## src/rtl/uart_receiver_if.sv

```systemverilog
// Receive-side bundle between the UART receiver and its consumer: the serial
// line in, and the byte holding register with its status flags out.
interface uart_receiver_if;
  logic       rx;
  logic       rx_Ack;
  logic [7:0] rx_Data;
  logic       rx_Valid;
  logic       frame_Err;
  logic       overrun_Err;
  logic       rx_Busy;

  modport slave (
    input  rx,
    input  rx_Ack,
    output rx_Data,
    output rx_Valid,
    output frame_Err,
    output overrun_Err,
    output rx_Busy
  );

  modport master (
    output rx,
    output rx_Ack,
    input  rx_Data,
    input  rx_Valid,
    input  frame_Err,
    input  overrun_Err,
    input  rx_Busy
  );
endinterface

```

## src/rtl/uart_receiver.sv

```systemverilog
// Oversampling 8N1 UART receiver: two-flop synchroniser, start-bit validation,
// three-sample majority vote per bit, and a valid/ack holding register.
module uart_receiver #(
  parameter int OVERSAMPLE = 16
) (
  input  logic           sample_Clk,
  input  logic           reset,
  uart_receiver_if.slave bus
);
  localparam int MID = OVERSAMPLE / 2;
  localparam int TW  = $clog2(OVERSAMPLE);

  localparam logic [TW-1:0] T_SAMP_A = TW'(MID - 1);
  localparam logic [TW-1:0] T_SAMP_B = TW'(MID);
  localparam logic [TW-1:0] T_VOTE   = TW'(MID + 1);
  localparam logic [TW-1:0] T_LAST   = TW'(OVERSAMPLE - 1);

  localparam logic [2:0] IDLE  = 3'd0;
  localparam logic [2:0] START = 3'd1;
  localparam logic [2:0] DATA  = 3'd2;
  localparam logic [2:0] STOP  = 3'd3;
  localparam logic [2:0] BREAK = 3'd4;

  function automatic logic majority3(input logic a, input logic b, input logic c);
    return (a & b) | (a & c) | (b & c);
  endfunction

  logic [2:0]    state_r;
  logic [TW-1:0] tick_r;
  logic [2:0]    bit_cnt_r;
  logic [7:0]    shift_r;
  logic          sync1_r;
  logic          rx_s;
  logic          samp_a_r;
  logic          samp_b_r;
  logic [7:0]    data_r;
  logic          valid_r;
  logic          frame_r;
  logic          overrun_r;

  logic [TW-1:0] tick_next_s;
  logic          counting_s;
  logic          vote_s;

  // Tick advance, bit-window activity and the mid-bit majority vote.
  always_comb begin
    tick_next_s = '0;
    counting_s  = 1'b0;
    vote_s      = majority3(samp_a_r, samp_b_r, rx_s);
    if (tick_r == T_LAST) begin
      tick_next_s = '0;
    end else begin
      tick_next_s = tick_r + TW'(1);
    end
    if ((state_r == START) || (state_r == DATA) || (state_r == STOP)) begin
      counting_s = 1'b1;
    end else begin
      counting_s = 1'b0;
    end
  end

  // Synchroniser, receive FSM and holding register.
  always_ff @(posedge sample_Clk) begin
    if (reset) begin
      state_r   <= IDLE;
      tick_r    <= '0;
      bit_cnt_r <= 3'd0;
      shift_r   <= 8'h00;
      sync1_r   <= 1'b1;
      rx_s      <= 1'b1;
      samp_a_r  <= 1'b1;
      samp_b_r  <= 1'b1;
      data_r    <= 8'h00;
      valid_r   <= 1'b0;
      frame_r   <= 1'b0;
      overrun_r <= 1'b0;
    end else begin
      sync1_r <= bus.rx;
      rx_s    <= sync1_r;

      // Clears first so that a flag set later in this block wins.
      if (bus.rx_Ack) begin
        valid_r   <= 1'b0;
        frame_r   <= 1'b0;
        overrun_r <= 1'b0;
      end

      if (counting_s) begin
        tick_r <= tick_next_s;
        if (tick_r == T_SAMP_A) samp_a_r <= rx_s;
        if (tick_r == T_SAMP_B) samp_b_r <= rx_s;
      end

      case (state_r)
        IDLE: begin
          tick_r <= '0;
          if (!rx_s) state_r <= START;
        end
        START: begin
          if ((tick_r == T_VOTE) && vote_s) begin
            state_r <= IDLE;
            tick_r  <= '0;
          end else if (tick_r == T_LAST) begin
            state_r   <= DATA;
            bit_cnt_r <= 3'd0;
          end
        end
        DATA: begin
          if (tick_r == T_VOTE) shift_r <= {vote_s, shift_r[7:1]};
          if (tick_r == T_LAST) begin
            if (bit_cnt_r == 3'd7) begin
              state_r <= STOP;
            end else begin
              bit_cnt_r <= bit_cnt_r + 3'd1;
            end
          end
        end
        STOP: begin
          // Leave half a bit early so the next start edge is never missed.
          if (tick_r == T_VOTE) begin
            tick_r <= '0;
            if (vote_s) begin
              data_r  <= shift_r;
              valid_r <= 1'b1;
              if (valid_r && !bus.rx_Ack) overrun_r <= 1'b1;
              state_r <= IDLE;
            end else begin
              frame_r <= 1'b1;
              state_r <= BREAK;
            end
          end
        end
        BREAK: begin
          tick_r <= '0;
          if (rx_s) state_r <= IDLE;
        end
        default: begin
          state_r <= IDLE;
          tick_r  <= '0;
        end
      endcase
    end
  end

  assign bus.rx_Data     = data_r;
  assign bus.rx_Valid    = valid_r;
  assign bus.frame_Err   = frame_r;
  assign bus.overrun_Err = overrun_r;
  assign bus.rx_Busy     = (state_r != IDLE);
endmodule
```

## src/flat_wrapper.sv

```systemverilog
// flat-port wrapper written by rule: the top's interface ports become plain ports
module uart_receiver_flat 
#(
  parameter int OVERSAMPLE = 16
)
  (sample_Clk, reset, bus_rx, bus_rx_Ack, bus_rx_Data, bus_rx_Valid, bus_frame_Err, bus_overrun_Err, bus_rx_Busy);
  uart_receiver_if bus_i ();
  input  logic sample_Clk;
  input  logic reset;
  input wire logic [$bits(bus_i.rx)-1:0] bus_rx;
  input wire logic [$bits(bus_i.rx_Ack)-1:0] bus_rx_Ack;
  output wire logic [$bits(bus_i.rx_Data)-1:0] bus_rx_Data;
  output wire logic [$bits(bus_i.rx_Valid)-1:0] bus_rx_Valid;
  output wire logic [$bits(bus_i.frame_Err)-1:0] bus_frame_Err;
  output wire logic [$bits(bus_i.overrun_Err)-1:0] bus_overrun_Err;
  output wire logic [$bits(bus_i.rx_Busy)-1:0] bus_rx_Busy;
  assign bus_i.rx = bus_rx;
  assign bus_i.rx_Ack = bus_rx_Ack;
  assign bus_rx_Data = bus_i.rx_Data;
  assign bus_rx_Valid = bus_i.rx_Valid;
  assign bus_frame_Err = bus_i.frame_Err;
  assign bus_overrun_Err = bus_i.overrun_Err;
  assign bus_rx_Busy = bus_i.rx_Busy;
  uart_receiver #(.OVERSAMPLE(OVERSAMPLE)) u_core (.sample_Clk(sample_Clk), .reset(reset), .bus(bus_i));
endmodule
```

## config.mk

```make
export PLATFORM = asap7
export DESIGN_NAME = uart_receiver_flat
export DESIGN_NICKNAME = d
export VERILOG_FILES = /design/src/rtl/uart_receiver_if.sv /design/src/rtl/uart_receiver.sv /design/src/flat_wrapper.sv
export SDC_FILE = /design/constraint.sdc
export NUM_CORES = 1
export LEC_CHECK = 0
export ABC_CLOCK_PERIOD_IN_PS = 233
export BUFFER_PORTS_ARGS = -buffer_cell BUFx2_ASAP7_75t_R
export CAP_MARGIN = 20
export CORE_MARGIN = 1.2
export CORE_UTILIZATION = 40
export CORNER = BC
export CTS_CLUSTER_DIAMETER = 8
export CTS_CLUSTER_SIZE = 8
export DETAILED_ROUTE_END_ITERATION = 10
export GPL_TIMING_DRIVEN = 0
export PLACE_DENSITY = 0.63
export RECOVER_POWER = 25
export SYNTH_ARGS = -nofsm -noshare
export SYNTH_HDL_FRONTEND = slang
export SYNTH_SLANG_ARGS = --single-unit
export TNS_END_PERCENT = 10
```

## constraint.sdc

```tcl
# times in ps, capacitances in fF
create_clock -name sample_Clk -period 233 [get_ports sample_Clk]
set_input_delay 46.6 -clock sample_Clk [delete_from_list [all_inputs] [get_ports sample_Clk]]
set_output_delay 46.6 -clock sample_Clk [all_outputs]
set_load 2 [all_outputs]
```

==> out/qor.csv <==
stage,metric,value,unit
min_path,worstHoldStart,bus_rx,
timing,setup_tns,0,ps
synth,synth_area_leader_cell,DFFHQNx1,
synth,synth-adder-area-share,0.558,%
detailed_routing,vias_per_cell,5.87,
detailed_routing,wirelength,363,microns
timing,fin_crit,199,ps
clocking,cts_tree,built,
pwr,clock_power_share,39.4,%
setup_path,cp-start-kind,register,
timing,worst_pin_slew,52.5,ps
cells_and_area,area_growth,14.0,%
setup_path,cp_cell_sequence,"BUFx3, AND3x1, INVx1, BUFx2",
setup_path,worstPathArrival,152,ps
timing,hold_viol_final,0,
pwr,pwr-share-seq,55.6,%
timing,final_max_slew_viol_count,0,
placed_design,finalWeightedCongestion,0.493,
setup_path,cp-end-kind,output port,
timing,min_period_over_period,85.4,%
cells_and_area,antenna_cells,0,
setup_path,crit-reg2reg-launch,u_core.tick_r[0],
synth,synth_comb_area_leader,simple AND/OR/NAND/NOR gates,
pwr,leakagePower,18.0,nW
cells_and_area,nNetsFinal,209,
clocking,clock_sinks,33,
synth,syn_inst,184,
detailed_routing,drtIter0Drc,54,
cells_and_area,fillers,267,
setup_path,worst_ep_required_time,186,ps
synth,yosysSeqAreaShare,40.9,%
floorplan,die_w,10.1,microns
clocking,htreeDepth,2,
setup_path,reg2reg_slack,39,ps
cells_and_area,multi_input_area,11.1,sq um
flow_run,maxCapViolCount,0,
min_path,hold_path.class,in -> reg,
floorplan,die_y,10.1,microns
run_status,status,finished clean,
floorplan,die_area,101,sq um
synth,synth_area_leaders,"DFFHQNx1, OA211x2, INVx1",
min_path,min_to,u_core.sync1_r,
synth,synth-compound-area-share,22.5,%
detailed_routing,drtPass1Iterations,2,
pwr,power.density,14400,nW/um^2
timing,relSlewSlack,83.6,%
grt,grt-ovfl-total,0,
placed_design,port_buffers,14,
timing,fmax,5030,MHz
floorplan,io_pins,16,
synth,synth_area,23.5,sq um
pwr,p_int,0.000300,W
clocking,cts.repair.resized,0,
clocking,clk_latency,38,ps
setup_path,path_delay_family,flip-flops,
grt,grt_use_total,4.76,%
grt,grt_max_degree,11,
synth,synth.top_cell.area_share,40.9,%
pwr,p_switching,0.0000856,W
clocking,postCtsSetupBuffers,0,
setup_path,slowest_delay,48,ps
cells_and_area,regArea,9.62,sq um
setup_path,worst-path-max-fanout,10,
floorplan,core_area,55.5,sq um
detailed_routing,routedWlPerCell,1.40,microns
floorplan,initial_core_util,42.4,%
timing,clock_skew,3.05,ps
detailed_routing,detail-route-antenna-nets,0,
synth,syn_nets,188,
clocking,clk_pin_slew,23,ps
pwr,pwr-share-comb,5.0,%
placed_design,place_inst,252,
cells_and_area,final_cell_mix,"INVx1, DFFHQNx1, BUFx2, OA211x2, NAND2x1",
timing,final-setup-viol-count,0,
setup_path,worstRegToRegCells,5,
synth,synth_cell_types,30,
setup_path,crit_buf_inv,3,
clocking,cts_buffer_depth,2,
synth,ys_ff_latch,33,
floorplan,placementRows,27,
timing,whs,20.6,ps
detailed_routing,route.detailed.drc,0,
timing,rsz0062_at_grt,no,
pwr,p_total,0.000385,W
cells_and_area,final_cells,260,
min_path,min_path_cells,2,
detailed_routing,vias,1525,
grt,grt_pass1_vias,1439,
synth,synthXorXnorAreaFrac,1.36,%
pwr,vdd_ir_drop_max,2.81,mV
clocking,cts_buffers,5,
cells_and_area,final_common_cell,INVx1,
clocking,cts_hold_buf,0,
grt,grt_pass1_wl,620,microns
synth,synth-simple-area-share,23.2,%
pwr,switching_share,22.2,%
setup_path,r2r-end,u_core.bit_cnt_r[1],
cells_and_area,drive_gt1_share,36.4,%
synth,avgSynthCellArea,0.128,sq um
setup_path,path_class,reg -> out,
placed_design,hpwl,277,microns
synth,yosys_warnings,1,
setup_path,cp_slowest_cell,DFFHQNx1,
clocking,cts_root_buffer,BUFx2,
==> layout make-up <==
class,count,share of cell area (%)
sequential,33,35.9
buffer,10,3.86
tap,54,5.87
inverter,36,5.98
multi-input combinational,105,41.5
timing repair buffer,14,3.80
clock buffer,8,3.10
==> sequential cells by signal, summed over array words and instances (netlist names) <==
register	flops
u_core.bus.rx_Data	8
u_core.shift_r	8
u_core.tick_r	4
u_core.bit_cnt_r	3
u_core.state_r	3
u_core.bus.frame_Err	1
u_core.bus.overrun_Err	1
u_core.bus.rx_Valid	1
u_core.rx_s	1
u_core.samp_a_r	1
u_core.samp_b_r	1
u_core.sync1_r	1
==> worst register-to-register path, stage delays in order, from the launching register on <==
cell and delay (ps):
DFFHQNx1 53, OR3x1 38, OR2x2 28, OR4x1 32, OR3x1 24, AOI21x1 9
==> Yosys cell counts (all sizes together) <==
cell type,instances
OR3,9
OA211,20
AO31,1
NAND2,17
AOI21,3
DFFHQN,33
OA221,1
OA21,4
AND2,5
AOI221,1
NOR2,8
AND3,5
MAJ,1
NOR3,1
INV,36
AND5,2
XNOR2,1
XOR2,1
OA31,1
AND4,4
AO21,15
BUF,10
OR4,3
OR2,2
==> cells by family after synthesis <==
family	Yosys count
XOR/XNOR	2
AO/OA/AOI/OAI	46
flip-flops	33
buffers and inverters	46
AND/OR/NAND/NOR	56
adder cells (fa/ha/maj)	1
==> power groups by stage <==
| stage | clock (W) | combinational [W] | sequential [W] |
|---|---|---|---|
| 3_5_place_dp | 0 | 0.0000202 | 0.000223 |
| 2_1_floorplan | 0 | 0.0000170 | 0.000223 |
| 5_1_grt | 0.000159 | 0.0000203 | 0.000214 |
| 6_report | 0.000152 | 0.0000192 | 0.000214 |
| 3_3_place_gp | 0 | 0.0000201 | 0.000223 |
| 4_1_cts | 0.000153 | 0.0000202 | 0.000214 |
==> layer usage <==
layer / wire, microns / vias to the layer above / track usage (%)
M4: 29 / 16 / 2.50
M1: - / 655 / -
M5: 9 / 0 / 1.59
M6: 0 / 0 / 0
M3: 178 / 54 / 9.38
M7: 0 / - / 0
M2: 146 / 800 / 9.71
==> through the flow <==
stage	instance area, sq um	setup WS, ps	utilization, %
after floorplan	23.5	52.2	-
after global placement	26.1	43.7	47.1
after detailed placement	26.1	43.4	47.1
after CTS	27.0	33.1	48.6
after global routing	26.8	27.9	48.3
final	26.8	34.1	48.3
==> worst max-delay path by stage <==
stage / start / end / slack (ps) / cells after the start
4_1_cts: u_core.state_r[2] / bus_rx_Busy / 33 / 4
5_1_grt: u_core.state_r[2] / bus_rx_Busy / 28 / 4
3_5_place_dp: u_core.tick_r[0] / u_core.bit_cnt_r[1] / 43 / 5
3_3_place_gp: u_core.tick_r[0] / u_core.bit_cnt_r[1] / 44 / 5
6_report: u_core.state_r[2] / bus_rx_Busy / 34 / 4
2_1_floorplan: u_core.tick_r[3] / u_core.state_r[0] / 52 / 5
(Power assumes the default switching activity.)
